### src/rtl/nibble_serial_adder_pkg.sv
// Shared types and constants for the nibble-serial adder.
package nibble_serial_adder_pkg;

    localparam int unsigned NIBBLE_W = 4;

    typedef enum logic [1:0] {
        ST_IDLE = 2'd0,
        ST_RUN  = 2'd1,
        ST_DONE = 2'd2
    } state_e;

    // Width of the nibble counter; a single nibble still needs one bit.
    function automatic int unsigned cnt_width(input int unsigned nibbles);
        return (nibbles > 1) ? $clog2(nibbles) : 1;
    endfunction

endpackage

### src/rtl/nibble_serial_adder_fourbit.sv
// Combinational 4-bit ripple-carry adder cell used as the nibble datapath.
module FourBit_Adder (
    input  logic [3:0] a_i,
    input  logic [3:0] b_i,
    input  logic       cin_i,
    output logic [3:0] sum_o,
    output logic       cout_o
);

    always_comb begin : ripple
        logic [4:0] c;
        c     = '0;
        sum_o = '0;
        c[0]  = cin_i;
        for (int i = 0; i < 4; i++) begin
            sum_o[i] = a_i[i] ^ b_i[i] ^ c[i];
            c[i+1]   = (a_i[i] & b_i[i]) | (c[i] & (a_i[i] ^ b_i[i]));
        end
        cout_o = c[4];
    end

endmodule

### src/rtl/nibble_serial_adder.sv
// Wide adder that streams operands one nibble per clock through a single 4-bit cell.
module nibble_serial_adder
    import nibble_serial_adder_pkg::*;
#(
    parameter int unsigned NIBBLES = 4
) (
    input  logic                        clk,
    input  logic                        rst,
    input  logic                        start,
    input  logic [NIBBLES*NIBBLE_W-1:0] a_in,
    input  logic [NIBBLES*NIBBLE_W-1:0] b_in,
    input  logic                        cin,
    output logic                        busy,
    output logic                        done,
    output logic [NIBBLES*NIBBLE_W-1:0] sum_out,
    output logic                        cout_out
);

    localparam int unsigned W     = NIBBLES * NIBBLE_W;
    localparam int unsigned CNT_W = cnt_width(NIBBLES);
    localparam logic [CNT_W-1:0] LAST = CNT_W'(NIBBLES - 1);

    state_e              state_q;
    logic [CNT_W-1:0]    cnt_q;
    logic [W-1:0]        a_q, b_q, res_q, sum_q;
    logic                carry_q, cout_q, busy_q, done_q;

    logic [NIBBLE_W-1:0] nib_sum;
    logic                nib_cout;
    logic [W-1:0]        res_next;

    FourBit_Adder u_cell (
        .a_i    (a_q[NIBBLE_W-1:0]),
        .b_i    (b_q[NIBBLE_W-1:0]),
        .cin_i  (carry_q),
        .sum_o  (nib_sum),
        .cout_o (nib_cout)
    );

    // Result fills from the top so nibble 0 ends up in the low bits after NIBBLES shifts.
    assign res_next = {nib_sum, res_q[W-1:NIBBLE_W]};

    always_ff @(posedge clk) begin
        if (rst) begin
            state_q <= ST_IDLE;
            cnt_q   <= '0;
            a_q     <= '0;
            b_q     <= '0;
            res_q   <= '0;
            sum_q   <= '0;
            carry_q <= 1'b0;
            cout_q  <= 1'b0;
            busy_q  <= 1'b0;
            done_q  <= 1'b0;
        end else begin
            unique case (state_q)
                ST_RUN: begin
                    a_q     <= a_q >> NIBBLE_W;
                    b_q     <= b_q >> NIBBLE_W;
                    res_q   <= res_next;
                    carry_q <= nib_cout;
                    cnt_q   <= cnt_q + 1'b1;
                    if (cnt_q == LAST) begin
                        sum_q   <= res_next;
                        cout_q  <= nib_cout;
                        busy_q  <= 1'b0;
                        done_q  <= 1'b1;
                        state_q <= ST_DONE;
                    end
                end
                default: begin
                    // IDLE and DONE both accept a new request.
                    done_q <= 1'b0;
                    if (start) begin
                        a_q     <= a_in;
                        b_q     <= b_in;
                        carry_q <= cin;
                        cnt_q   <= '0;
                        busy_q  <= 1'b1;
                        state_q <= ST_RUN;
                    end else begin
                        state_q <= ST_IDLE;
                    end
                end
            endcase
        end
    end

    assign busy     = busy_q;
    assign done     = done_q;
    assign sum_out  = sum_q;
    assign cout_out = cout_q;

endmodule
### config.mk
export PLATFORM = asap7
export DESIGN_NAME = nibble_serial_adder
export DESIGN_NICKNAME = d
export VERILOG_FILES = /design/src/rtl/nibble_serial_adder_pkg.sv /design/src/rtl/nibble_serial_adder_fourbit.sv /design/src/rtl/nibble_serial_adder.sv
export SDC_FILE = /design/constraint.sdc
export NUM_CORES = 1
export LEC_CHECK = 0
export ABC_AREA = 1
export BUFFER_PORTS_ARGS = -buffer_cell BUFx2_ASAP7_75t_R
export CORE_MARGIN = 3
export CORE_UTILIZATION = 50
export CORNER = BC
export CTS_BUF_LIST = BUFx8_ASAP7_75t_R
export CTS_CLUSTER_DIAMETER = 25
export CTS_CLUSTER_SIZE = 40
export DETAILED_ROUTE_END_ITERATION = 7
export GPL_ROUTABILITY_DRIVEN = 0
export HOLD_SLACK_MARGIN = 2.0
export PLACE_DENSITY = 0.75
export SYNTH_ARGS = -nofsm -noshare
export SYNTH_HDL_FRONTEND = slang
export SYNTH_SLANG_ARGS = --single-unit
export TNS_END_PERCENT = 10
### constraint.sdc
# times in ps, capacitances in fF
create_clock -name clk -period 220 [get_ports clk]
set_clock_uncertainty 20 [all_clocks]
set_input_delay 44 -clock clk [delete_from_list [all_inputs] [get_ports clk]]
set_output_delay 44 -clock clk [all_outputs]
set_load 5 [all_outputs]
### asap7_excerpts/config.mk
# Excerpt of asap7/config.mk
# The design's config.mk overrides what is set with ?=.
export DONT_USE_CELLS          = *x1p*_ASAP7* *xp*_ASAP7*
export DONT_USE_CELLS          += SDF* ICG*
export IO_PLACER_H             ?= M4
export IO_PLACER_V             ?= M5
export MIN_ROUTING_LAYER       ?= M2
export MIN_CLK_ROUTING_LAYER   ?= M4
export MAX_ROUTING_LAYER       ?= M7
### asap7_excerpts/tech.lef
# Excerpt of asap7/lef/asap7_tech_1x_201209.lef
LAYER M1
  TYPE ROUTING ;
  DIRECTION VERTICAL ;
  PITCH 0.036 ;
  WIDTH 0.018 ;
END M1
LAYER M2
  TYPE ROUTING ;
  DIRECTION HORIZONTAL ;
  WIDTH 0.018 ;
  PITCH 0.045 0.036 ;
END M2
LAYER M3
  TYPE ROUTING ;
  DIRECTION VERTICAL ;
  PITCH 0.036 ;
  WIDTH 0.018 ;
END M3
LAYER M4
  TYPE ROUTING ;
  DIRECTION HORIZONTAL ;
  PITCH 0.048 ;
  WIDTH 0.024 ;
END M4
LAYER M5
  TYPE ROUTING ;
  DIRECTION VERTICAL ;
  PITCH 0.048 ;
  WIDTH 0.024 ;
END M5
LAYER M6
  TYPE ROUTING ;
  DIRECTION HORIZONTAL ;
  PITCH 0.064 ;
  WIDTH 0.032 ;
END M6
LAYER M7
  TYPE ROUTING ;
  DIRECTION VERTICAL ;
  PITCH 0.064 ;
  WIDTH 0.032 ;
  TYPE ROUTING ;
  DIRECTION VERTICAL ;
END M7
# Excerpt of asap7/lef/asap7sc7p5t_28_R_1x_220121a.lef
SITE asap7sc7p5t
  CLASS CORE ;
  SIZE 0.054 BY 0.270 ;
END asap7sc7p5t
### asap7_excerpts/setRC.tcl
# Excerpt of asap7/setRC.tcl
# Resistance in kohm and capacitance in fF, per um of wire. Final timing uses extracted values instead.
set_layer_rc -layer M2 -resistance 4.62311E-02 -capacitance 1.84542E-01
set_layer_rc -layer M3 -resistance 3.63251E-02 -capacitance 1.53955E-01
set_layer_rc -layer M4 -resistance 2.03083E-02 -capacitance 1.89434E-01
set_layer_rc -layer M5 -resistance 1.93005E-02 -capacitance 1.71593E-01
set_layer_rc -layer M6 -resistance 1.18619E-02 -capacitance 1.76146E-01
set_layer_rc -layer M7 -resistance 1.25311E-02 -capacitance 1.47030E-01
set_wire_rc -signal -resistance 3.23151E-02 -capacitance 1.73323E-01
set_wire_rc -clock -resistance 5.13971E-02 -capacitance 1.44549E-01
### asap7_excerpts/cells.lib
/* Excerpt of the cell library that the flow read, with its values unchanged. It holds, for a
   selection of cell families, the type with the most total area after synthesis of the first run.
   Some cells of the worst setup path after synthesis of the first run are included. Some of that
   path's arcs have their delay table, with only the index points near the path's slews and loads.
   Where several tables fit an arc's edges, the slowest sets its delay; tables that set no delay on
   this path are left out. All files have the units and conditions of the first. Everything else is
   left out. */
/* asap7/lib/NLDM/asap7sc7p5t_AO_RVT_FF_nldm_211120.lib.gz */
library (asap7sc7p5t_AO_RVT_FF_nldm_211120) {
  delay_model : table_lookup;
  capacitive_load_unit (1,ff);
  leakage_power_unit : "1pW";
  time_unit : "1ps";
  voltage_unit : "1V";
  nom_temperature : 0;
  nom_voltage : 0.77;
  operating_conditions (PVT_0P77V_0C) {
    process : 1;
    temperature : 0;
    voltage : 0.77;
  }
  lu_table_template (delay_template_7x7_x1) {
    variable_1 : input_net_transition;
    variable_2 : total_output_net_capacitance;
  }
  cell (AOI21x1_ASAP7_75t_R) {
    area : 0.11664;
    leakage_power () {
      value : 80.7926;
    }
    pin (Y) {
      direction : output;
      function : "(!A1 * !B) + (!A2 * !B)";
      timing () {
        related_pin : "A1";
        timing_sense : negative_unate;
        timing_type : combinational;
        cell_fall (delay_template_7x7_x1) {
          index_1 ("10, 20, 40, 80");
          index_2 ("0.36, 0.72");
          values ( \
            "6.77372, 7.69023", \
            "8.44254, 9.59539", \
            "10.4824, 11.9973", \
            "13.1093, 15.0136" \
          );
        }
      }
    }
    pin (A1) {
      direction : input;
      capacitance : 1.23979;
      rise_capacitance : 1.22328;
      fall_capacitance : 1.23979;
    }
    pin (A2) {
      direction : input;
      capacitance : 1.08977;
      rise_capacitance : 1.08884;
      fall_capacitance : 1.08977;
    }
    pin (B) {
      direction : input;
      capacitance : 1.24162;
      rise_capacitance : 1.24162;
      fall_capacitance : 1.23913;
    }
  }
}
/* asap7/lib/NLDM/asap7sc7p5t_INVBUF_RVT_FF_nldm_220122.lib.gz */
library (asap7sc7p5t_INVBUF_RVT_FF_nldm_211120) {
  lu_table_template (delay_template_7x7_x1) {
    variable_1 : input_net_transition;
    variable_2 : total_output_net_capacitance;
  }
  cell (INVx1_ASAP7_75t_R) {
    area : 0.04374;
    pin (Y) {
      direction : output;
      function : "!A";
      timing () {
        related_pin : "A";
        timing_sense : negative_unate;
        timing_type : combinational;
        cell_fall (delay_template_7x7_x1) {
          index_1 ("10, 20, 40, 80, 160");
          index_2 ("0.72, 1.44, 2.88, 5.76");
          values ( \
            "5.91043, 7.93671, 11.3697, 17.9746", \
            "7.4414, 10.1602, 14.3589, 21.2492", \
            "9.35102, 13.0167, 18.6943, 27.2499", \
            "11.6061, 16.525, 24.021, 35.6269", \
            "14.0438, 20.6049, 30.6629, 45.8437" \
          );
        }
      }
    }
    pin (A) {
      direction : input;
      capacitance : 0.683716;
      rise_capacitance : 0.683678;
      fall_capacitance : 0.683716;
    }
  }
}
/* asap7/lib/NLDM/asap7sc7p5t_SIMPLE_RVT_FF_nldm_211120.lib.gz */
library (asap7sc7p5t_SIMPLE_RVT_FF_nldm_250407) {
  lu_table_template (delay_template_7x7) {
    variable_1 : input_net_transition;
    variable_2 : total_output_net_capacitance;
  }
  cell (FAx1_ASAP7_75t_R) {
    area : 0.20412;
    pin (CON) {
      direction : output;
      function : "(!A * !B) + (!A * !CI) + (!B * !CI)";
      timing () {
        related_pin : "B";
        timing_sense : negative_unate;
        timing_type : combinational;
        when : "(!A * CI)";
        cell_rise (delay_template_7x7) {
          index_1 ("5, 10, 20, 40");
          index_2 ("0.72, 1.44, 2.88");
          values ( \
            "14.9759, 18.8182, 26.2972", \
            "16.3148, 20.2073, 27.7432", \
            "19.2649, 23.1567, 30.7468", \
            "24.4961, 29.095, 36.9912" \
          );
        }
      }
    }
    pin (SN) {
      direction : output;
      function : "(A * B * !CI) + (A * !B * CI) + (!A * B * CI) + (!A * !B * !CI)";
    }
    pin (A) {
      direction : input;
      capacitance : 2.04328;
      rise_capacitance : 2.04328;
      fall_capacitance : 2.0414;
    }
    pin (B) {
      direction : input;
      capacitance : 2.24198;
      rise_capacitance : 2.23871;
      fall_capacitance : 2.24198;
    }
    pin (CI) {
      direction : input;
      capacitance : 1.65129;
      rise_capacitance : 1.64904;
      fall_capacitance : 1.65129;
    }
  }
  cell (NAND3x1_ASAP7_75t_R) {
    area : 0.16038;
    pin (Y) {
      direction : output;
      function : "(!A) + (!B) + (!C)";
      timing () {
        related_pin : "B";
        timing_sense : negative_unate;
        timing_type : combinational;
        cell_rise (delay_template_7x7) {
          index_1 ("10, 20");
          index_2 ("0.72, 1.44");
          values ( \
            "10.8462, 12.8956", \
            "13.9325, 16.2046" \
          );
        }
      }
    }
    pin (A) {
      direction : input;
      capacitance : 1.42068;
      rise_capacitance : 1.41627;
      fall_capacitance : 1.42068;
    }
    pin (B) {
      direction : input;
      capacitance : 1.38196;
      rise_capacitance : 1.38196;
      fall_capacitance : 1.33708;
    }
    pin (C) {
      direction : input;
      capacitance : 1.33341;
      rise_capacitance : 1.33341;
      fall_capacitance : 1.28371;
    }
  }
  cell (NOR3x1_ASAP7_75t_R) {
    area : 0.16038;
    cell_leakage_power : 48.4867;
    leakage_power () {
      value : 48.4867;
    }
    pin (Y) {
      direction : output;
      function : "(!A * !B * !C)";
    }
    pin (A) {
      direction : input;
      capacitance : 1.43523;
      rise_capacitance : 1.43523;
      fall_capacitance : 1.43052;
    }
    pin (B) {
      direction : input;
      capacitance : 1.39649;
      rise_capacitance : 1.34722;
      fall_capacitance : 1.39649;
    }
    pin (C) {
      direction : input;
      capacitance : 1.3572;
      rise_capacitance : 1.30257;
      fall_capacitance : 1.3572;
    }
  }
}
/* asap7/lib/NLDM/asap7sc7p5t_SEQ_RVT_FF_nldm_220123.lib */
library (asap7sc7p5t_SEQ_RVT_FF_nldm_220123) {
  lu_table_template (delay_template_7x7) {
    variable_1 : input_net_transition;
    variable_2 : total_output_net_capacitance;
  }
  cell (DFFHQNx1_ASAP7_75t_R) {
    area : 0.2916;
    leakage_power () {
      value : 150.698;
    }
    pin (QN) {
      direction : output;
      function : "IQN";
      timing () {
        related_pin : "CLK";
        timing_sense : non_unate;
        timing_type : rising_edge;
        cell_rise (delay_template_7x7) {
          index_1 ("5, 10, 20");
          index_2 ("0.72, 1.44, 2.88");
          values ( \
            "33.7549, 37.0862, 42.5329", \
            "35.3278, 38.6193, 44.0722", \
            "37.8917, 41.225, 46.6707" \
          );
        }
      }
    }
    pin (CLK) {
      direction : input;
      capacitance : 0.52201;
      rise_capacitance : 0.517449;
      fall_capacitance : 0.52201;
    }
    pin (D) {
      direction : input;
      capacitance : 0.62135;
      rise_capacitance : 0.62135;
      fall_capacitance : 0.619256;
    }
    ff (IQN,IQNN) {
      clocked_on : "CLK";
      next_state : "!D";
    }
  }
}
# After elaboration in Yosys (flattened, before gate mapping)

Index checks and enable logic that the tools add are counted.

Flip-flop bits (word level): 72
Latch bits: 0
Bits in writable memories: 0
Bits in read-only memories: 0
Input port bits: 36
Output and inout bits: 19
Logic and storage cells: 56
Memories kept: 0

$add $sub $neg: 1
Multipliers: 0
Div/mod/pow operators: 0
$lt $le $gt $ge: 0
Equal/unequal tests: 3
Shift-type cells: 0
Multiplexer cells: 14
Bitwise logic cells: 21
Reductions and logical operators: 5

Operator list:

| cell                  | number |
|---|---|
| $mux W12              | 4 |
| $and A1 B1 Y1         | 8 |
| $mux W2               | 4 |
| $xor A1 B1 Y1         | 8 |
| $mux W1               | 6 |
| $or A1 B1 Y1          | 4 |
| $reduce_and A2 Y1     | 2 |
| $reduce_or A2 Y1      | 2 |
| $add A2 B1 Y2 const B | 1 |
| $eq A2 B1 Y1 const B  | 1 |
| $eq A2 B2 Y1 const B  | 1 |
| $ne A2 B2 Y1 const B  | 1 |
| $reduce_bool A2 Y1    | 1 |
| $not A1 Y1            | 1 |

# Logic depth before layout (Yosys ltp)

Gate-level depths: netlist of the first run.

Depth in word-level cells: 10
Gate-level depth with buffers: 11
Depth with buffers taken out: 11

# Cells and area by module

From an unflattened synthesis of the first run, not the netlist that was laid out.

Cell total of the unflattened synthesis: 417
Area, all modules: 51.103 µm²

Modules (own cells, without submodules):

| module              | times used | cells an instance | area each (µm²) | sequential area each (µm²) |
|---|---|---|---|---|
| nibble_serial_adder | 1          | 405               | 49.703          | 19.829 |
| FourBit_Adder       | 1          | 12                | 1.400           | 0.000 |

# Worst setup path before layout of the first run

OpenSTA, ideal clock, no wires.

Kind: register to register
Start: register b_q[0]
End: register sum_q[15], in the netlist sum_out[15]
Library setup time: 11.6 ps
Data arrival time: 208.3 ps
Setup slack: -19.9 ps
Stages on the path, launching flop included: 12
Path buffers: 0
Clock period less this slack: 239.9 ps
Cell sequence: DFFHQNx1 > INVx1 > FAx1 > INVx1 > FAx1 > INVx1 > FAx1 > INVx1 > FAx1 > INVx1 > NAND3x1 > AOI21x1

Word-level cells in the longest chain between the ends: 8

RTL lines:

| item                   | line                              | text |
|---|---|---|
| start, declared        | nibble_serial_adder.sv:25         | `logic [W-1:0] a_q, b_q, res_q, sum_q;` |
| start signal, assigned | nibble_serial_adder.sv:59         | `b_q <= b_q >> NIBBLE_W;` |
| start signal, assigned | nibble_serial_adder.sv:76         | `b_q <= b_in;` |
| $xor A1 B1 Y1          | nibble_serial_adder_fourbit.sv:17 | `c[i+1] = (a_i[i] & b_i[i]) \| (c[i] & (a_i[i] ^ b_i[i]));` |
| $and A1 B1 Y1          | nibble_serial_adder_fourbit.sv:17 |  |
| $or A1 B1 Y1 *         | nibble_serial_adder_fourbit.sv:17 |  |
| $and A1 B1 Y1 *        | nibble_serial_adder_fourbit.sv:17 |  |
| $or A1 B1 Y1 *         | nibble_serial_adder_fourbit.sv:17 |  |
| $and A1 B1 Y1 *        | nibble_serial_adder_fourbit.sv:17 |  |
| $or A1 B1 Y1 *         | nibble_serial_adder_fourbit.sv:17 |  |
| $xor A1 B1 Y1 *        | nibble_serial_adder_fourbit.sv:16 | `sum_o[i] = a_i[i] ^ b_i[i] ^ c[i];` |
| end signal, assigned   | nibble_serial_adder.sv:64         | `sum_q <= res_next;` |
| end, declared          | nibble_serial_adder.sv:25         |  |

Mark *: on every way between the ends. The rest lies on a longest branch, timed or not.
A chain may end at the register's enable or synchronous reset.

# Final worst setup path of the first run

Ends and elaborated chain as after synthesis.

# Use of the excerpt's cells after synthesis of the first run

Instances and area:

| cell             | number | area (µm²) |
|---|---|---|
| DFFHQNx1         | 68     | 19.829 |
| AOI21x1          | 71     | 8.281 |
| NOR3x1           | 25     | 4.010 |
| INVx1            | 77     | 3.368 |
| NAND3x1          | 18     | 2.887 |
| FAx1             | 4      | 0.816 |
| other types (15) | 148    | 14.915 |
| total            | 411    | 54.106 |

# Cell delays on the worst setup path before layout of the first run

OpenSTA, ideal clock, no wires.

Kind: register to register
Launch clock arrival: 0.0 ps

Arc by arc:

| cell     | timing arc | transitions | slew at the input (ps) | fanout | output load (fF) | arc delay (ps) | output arrival (ps) |
|---|---|---|---|---|---|---|---|
| DFFHQNx1 | CLK->QN    | rise->rise  | 0.0                    | 1      | 0.68             | 32.0           | 32.0 |
| INVx1    | A->Y       | rise->fall  | 12.4                   | 2      | 3.29             | 13.0           | 45.0 |
| FAx1     | B->CON     | fall->rise  | 18.4                   | 1      | 0.68             | 18.6           | 63.6 |
| INVx1    | A->Y       | rise->fall  | 26.0                   | 1      | 1.65             | 11.7           | 75.3 |
| FAx1     | CI->CON    | fall->rise  | 14.2                   | 1      | 0.68             | 16.0           | 91.3 |
| INVx1    | A->Y       | rise->fall  | 25.6                   | 1      | 1.65             | 11.6           | 103.0 |
| FAx1     | CI->CON    | fall->rise  | 14.2                   | 1      | 0.68             | 16.0           | 119.0 |
| INVx1    | A->Y       | rise->fall  | 25.6                   | 1      | 1.65             | 11.6           | 130.6 |
| FAx1     | CI->SN     | fall->rise  | 14.2                   | 2      | 1.79             | 41.0           | 171.6 |
| INVx1    | A->Y       | rise->fall  | 43.5                   | 1      | 1.34             | 12.8           | 184.4 |
| NAND3x1  | B->Y       | fall->rise  | 16.0                   | 1      | 1.22             | 14.2           | 198.6 |
| AOI21x1  | A1->Y      | rise->fall  | 23.9                   | 1      | 0.62             | 9.7            | 208.3 |

Data arrival time: 208.3 ps
Required time: 188.4 ps
Setup slack: -19.9 ps

==> results of run 1 <==
==> worst min path at each step <==
stage,to,cells after the start,startpoint
2_1_floorplan,res_q[4],1,res_q[4]
3_3_place_gp,res_q[4],1,res_q[4]
3_5_place_dp,res_q[5],1,res_q[5]
4_1_cts,a_q[10],2,rst
5_1_grt,a_q[10],2,rst
6_report,a_q[7],2,rst
==> routing by layer <==
metal  GRT usage [%]  vias up  share of wire [%]
M2              8.31     1737                 37
M1                 -     1406                  -
M4              3.11       38                 12
M5              1.52        0                5.2
M7                 0        -                  0
M3              8.03      103                 46
M6                 0        0                  0
==> critical path: cells and delay by family, from the launching register on <==
| kind | cells | cell delay [ps] |
|---|---|---|
| simple gates | 1 | 9 |
| flops | 1 | 39 |
| buf+inv | 5 | 61 |
| fa+ha+maj | 4 | 94 |
| compound gates | 1 | 9 |
==> flip-flops by register name, indices dropped and copies added, names as in the netlist <==
signal    cells
a_q          16
b_q          16
sum_out      16
res_q        12
cnt_q         2
state_q       2
busy          1
carry_q       1
cout_out      1
done          1
==> kinds of logic (layout without fill, tap and decap cells) <==
logic type                 Yosys count  count (layout)  share of synthesized area (%)
adders and majority gates            4               4                           1.51
DFF                                 68              68                           36.6
AOI/OAI and AO/OA                  118             118                           25.6
buffers and inverters              108             169                           11.6
and+or+nand+nor                    113             113                           24.6
==> layout by cell type, fill, tap and decap left out <==
master | Yosys | routed
INVx3 | 2 | 4
INVx5 | 0 | 3
BUFx3 | 4 | 15
NAND2x2 | 2 | 2
OAI22x1 | 12 | 12
NOR3x1 | 25 | 25
NOR2x1 | 10 | 10
NAND2x1 | 30 | 30
FAx1 | 4 | 4
DFFHQNx1 | 68 | 67
INVx2 | 1 | 4
OR2x2 | 17 | 17
OAI21x1 | 26 | 26
NOR2x2 | 3 | 3
AO21x1 | 9 | 9
NAND3x1 | 18 | 18
INVx6 | 1 | 2
AOI21x1 | 71 | 71
BUFx6f | 8 | 3
INVx1 | 77 | 75
DFFHQNx2 | 0 | 1
AND2x2 | 8 | 8
BUFx2 | 15 | 54
BUFx8 | 0 | 9
==> per-stage QoR <==
step                hold WS [ps]  setup TNS (ps)
finish                      6.18           -50.2
detailed placement          14.4           -56.8
global route                5.24            -105
global placement            14.5           -48.4
CTS                         5.16           -47.0
floorplan                   13.4           -21.4
==> cell type report <==
type,instances,area [sq um]
clock buffers,9,1.57
clock inverters,7,0.627
fillers,547,42.0
inverters,81,3.72
multi-input cells,235,28.0
flip-flops and latches,68,19.8
well taps,74,2.16
repair buffers,72,5.69
==> where the power goes <==
part,internal (mW),leakage [nW],switching [mW]
Sequential,0.492,11.2,0.0159
Clock,0.206,1.84,0.202
Combinational,0.0646,21.2,0.104
Total,0.763,34.2,0.322
==> repair_timing <==
item                       in CTS  in global routing
gates resized for setup         0                  1
pin swaps                       1                  2
setup endpoints to repair       4                 21
setup buffers                   0                  1
==> key figures, run 1 <==
Worst setup path
  • CP Capture Point: sum_out[15]
  • Reg2reg path depth: 11
  • Critical Path AT: 254 ps
  • CP Class: register to register
  • Crit path max fanout: 2
  • Worst reg-to-reg setup slack: -24 ps
  • Reg-to-Reg Start: b_q[0]
  • CP max-delay cell: FAx1
  • CP peak stage delay: 43 ps
  • Startpoint class of the critical path: register
  • Worst setup startpoint: b_q[0]
  • Critical Path RT: 229 ps
  • FF-to-FF End: sum_out[15]
  • CP endpoint kind: register
  • Worst-path cell chain: INVx2 > FAx1 > INVx1 > FAx1 > INVx1 > FAx1 > INVx1 > FAx1 > INVx1 > NAND3x1 > AOI21x1

Detailed routing
  • DRC Markers: 0
  • WL/cell: 1.64 microns
  • WL final: 898 microns
  • Vias per cell: 6.01
  • DR iter-0 viols: 65
  • DR vias: 3284
  • M2 WL: 331 microns
  • Pre-Repair DR Iteration Count: 3
  • Routed length on M3: 409 microns
  • WL M4: 109 microns
  • Final ANT Viol Nets: 0

Place
  • Hpwl dp: 712 microns
  • Dpl cell area: 59.3 sq um
  • Placed Cells incl. Taps: 529
  • Post-place setup slack: -23.3 ps
  • Count of input and output buffers: 54

Cells and area
  • Nets: 507
  • Antenna diodes: 0
  • Layout area overhead: 13.8%
  • Final non-filler cell total: 546
  • Core Util, Final: 59.5%
  • Share of layout cells above drive strength 1: 26.5%
  • Final instance area: 61.6 sq um

Power and ir drop
  • Pwr/cell area: 17600 nW/um^2
  • PnR Total Power: 1.08 mW
  • Maximum VDD drop: 8.62 mV
  • Leak pwr: 34.2 nW

Logic synthesis
  • Distinct cell type count after synthesis: 21
  • Syn avg cell area: 0.132 sq um
  • Seq cells post-synth: 68
  • Area leader, netlist: DFFHQNx1
  • Async S/R FF share, synth: 0%
  • Top post-synthesis cells by count: 77 x INVx1, 71 x AOI21x1, 68 x DFFHQNx1, 30 x NAND2x1, 26 x OAI21x1
  • Syn Inst Count: 411
  • Seq/Total Area, Yosys: 36.6%
  • Most frequent cell after synthesis: INVx1
  • Main synth FF type: DFFHQNx1
  • Top-area cell type share of the netlist area: 36.6%
  • Synth area leaders: DFFHQNx1 37%, AOI21x1 15%, NOR3x1 7.4%
  • Ys Warns: 1
  • Synth Cell Area: 54.1 sq um
  • Syn_nets: 451

Run
  • Max_cap viols: 0

Floorplan
  • Chip height: 16.4 microns
  • Top Ports: 55
  • Initial Util: 52.2%
  • Placement Rows: 37
  • Die ar.: 269 sq um
  • Core Area: 104 sq um
  • Die Wd: 16.4 microns

Global route
  • Grt ovf: 0
  • Vias in the first global route: 3283
  • Overall Global Routing Usage: 4.27%
  • First-pass GRT wire length: 1.51 mm
  • Largest net degree at the start of global routing: 27

Clocking
  • Clock buffer depth: 2
  • CTS Root Cell: BUFx8
  • H-tree levels: 3
  • Clock Latency Late Sink: 41 ps
  • Clock transition at path regs: 13 ps
  • Clk sinks: 68
  • Hold buffer count at cts: 0
  • TritonCTS clock tree: done
  • CTS Buf Count: 9

STA
  • Slew Viols, Final: 0
  • Setup WS post-layout: -24.2 ps
  • Final worst path period share: 111%
  • Max Clk Rate: 4090 MHz
  • Normalized max-slew margin: 72.3%
  • Final Hold Vio Count: 0
  • RSZ-0062 raised after global routing: true
  • Worst slew pin tran: 88.6 ps
  • Tmin final: 244 ps
  • Setup violations, final: 4

Outcome
  • Violated checks: negative setup slack
  • Status: complete, but fails checks

Min path
  • Hold Crit Class: primary input to register
Power figures use the tool's default switching activity.
==> run 2, diff against run 1 <==
Settings changed: CORE_UTILIZATION 50 to 30, HOLD_SLACK_MARGIN 2.0 to 10.0, PLACE_DENSITY 0.75 to unset, SETUP_SLACK_MARGIN set to 10.0.
==> run 2 against run 1 <==
  * The flow still finishes with violations (negative setup slack)
  * Critical path depth stayed put
  * Core utilization down 23 points
  * Sequential cell count unchanged
  * Sequential share of layout area is 1.2 points lower
  * Global-route usage fell by 0.94 points
  * Non-clock buffer count up 26
  * Maximum frequency grew 0.81%
  * Register-to-register slack improved by 2 ps
  * Worst setup slack better by 2.0 ps
  * Highest routed layer unchanged
==> key figures, run 2 (same netlist as run 1, synthesis figures left out) <==
Min path
  • Hold Crit Class: primary input to register
  • Hold_sp: b_in[2]

Detailed routing
  • Final ANT Viol Nets: 0
  • Vias per cell: 5.61
  • Pre-Repair DR Iteration Count: 3
  • WL final: 994 microns
  • DR iter-0 viols: 77
  • DRC Markers: 0
  • WL/cell: 1.67 microns
  • DR vias: 3333

STA
  • Slew Viols, Final: 0
  • Tmin final: 242 ps
  • Final Hold Vio Count: 0
  • Normalized max-slew margin: 70.6%
  • Final worst path period share: 110%
  • Worst slew pin tran: 94.2 ps
  • Max Clk Rate: 4130 MHz
  • Setup WS post-layout: -22.2 ps
  • Setup violations, final: 3
  • RSZ-0062 raised after global routing: true

Clocking
  • Clock Latency Late Sink: 41 ps
  • H-tree levels: 3
  • Clock buffer depth: 2
  • TritonCTS clock tree: done
  • CTS Buf Count: 9
  • Clk sinks: 68
  • Clock transition at path regs: 12 ps
  • CTS Root Cell: BUFx8
  • Setup Fix Bufs, Post-CTS: 0

Cells and area
  • Antenna diodes: 0
  • Layout area overhead: 18.4%
  • Most common cell after layout, fill and taps aside: BUFx2
  • Nets: 533
  • Most frequent cells in the layout: 82 x BUFx2, 75 x INVx1, 71 x AOI21x1
  • Share of layout cells above drive strength 1: 30.3%
  • Final instance area: 64.0 sq um

Global route
  • Vias in the first global route: 3422
  • First-pass GRT wire length: 1.65 mm
  • Overall Global Routing Usage: 3.33%
  • Grt ovf: 0
  • Largest net degree at the start of global routing: 28

Worst setup path
  • CP peak stage delay: 42 ps
  • Startpoint class of the critical path: register
  • CP endpoint kind: register
  • Reg-to-Reg Start: b_q[0]
  • CP Class: register to register
  • Critical Path AT: 251 ps
  • CP max-delay cell: FAx1
  • Worst-path cell chain: INVx2 > FAx1 > INVx1 > FAx1 > INVx1 > FAx1 > INVx1 > FAx1 > INVx1 > NAND3x1 > AOI21x1
  • Worst setup startpoint: b_q[0]
  • Crit path max fanout: 2
  • Critical Path RT: 229 ps

Floorplan
  • Initial Util: 31.2%
  • Die Wd: 19.4 microns
  • Die ar.: 377 sq um
  • Placement Rows: 48
  • Core Area: 174 sq um
  • Top Ports: 55
  • Chip height: 19.4 microns

Power and ir drop
  • Pwr/cell area: 17100 nW/um^2
  • Leak pwr: 35.2 nW
  • PnR Total Power: 1.09 mW
  • Maximum VDD drop: 5.92 mV

Run
  • Max_cap viols: 0

Outcome
  • Violated checks: negative setup slack
  • Status: complete, but fails checks

Place
  • Dpl cell area: 59.8 sq um
  • Hpwl dp: 749 microns
  • Count of input and output buffers: 54
==> run 2: stage by stage <==
stage | TNS (ps) | hold slack [ps] | util, % | setup slack [ps] | std cells
2_1_floorplan | -21.4 | 13.4 | - | -17.7 | 411
3_3_place_gp | -50.3 | 14.5 | 34.4 | -20.0 | 550
3_5_place_dp | -61.0 | 14.6 | 34.4 | -23.3 | 550
4_1_cts | -51.0 | 10.0 | 36.9 | -23.7 | 593
5_1_grt | -88.4 | 10.6 | 36.9 | -34.3 | 594
6_report | -44.2 | 11.1 | 36.9 | -22.2 | 594
==> run 2: worst paths after layout <==
check	slack [ps]	endpoint	depth (start not counted)
hold / removal	11	b_q[2]	5
hold reg to reg	15	res_q[4]	1
setup reg to reg	-22	sum_out[15]	11
setup / recovery	-22	sum_out[15]	11
==> run 2: cell type report <==
cell class	instances	area [sq um]
sequential	68	19.8
clock buffer	10	1.75
timing repair buffer	98	7.49
tap	96	2.80
multi-input combinational	235	28.0
inverter	81	3.72
clock inverter	6	0.467
fill	847	110
==> run 2: where the power goes <==
group	leakage (nW)	total (mW)	switching, mW	internal, mW
logic	22.2	0.178	0.106	0.0719
clock network	1.85	0.406	0.187	0.219
registers	11.2	0.510	0.0168	0.493
==> run 2: worst max-delay path, delay by kind of cell (launching register included) <==
kind                       cells  cell delay (ps)
adders and majority gates      4               93
buffers and inverters          5               60
DFF                            1               39
and+or+nand+nor                1                9
AOI/OAI and AO/OA              1                9
==> run 2: timing repair <==
item                                    CTS  global route
resized for setup                         0             1
hold buffers                             27             1
hold endpoints to repair                 27             1
pin swaps                                 1             2
gates cloned                              0             0
endpoints found under the setup margin    6            16
==> run 2: metal layers <==
metal	track usage (%)	vias to the layer above	routed length [microns]
M1	-	1458	-
M3	5.73	103	423
M4	2.37	33	116
M7	0	-	0
M2	6.95	1739	399
M5	1.40	0	55
M6	0	0	0
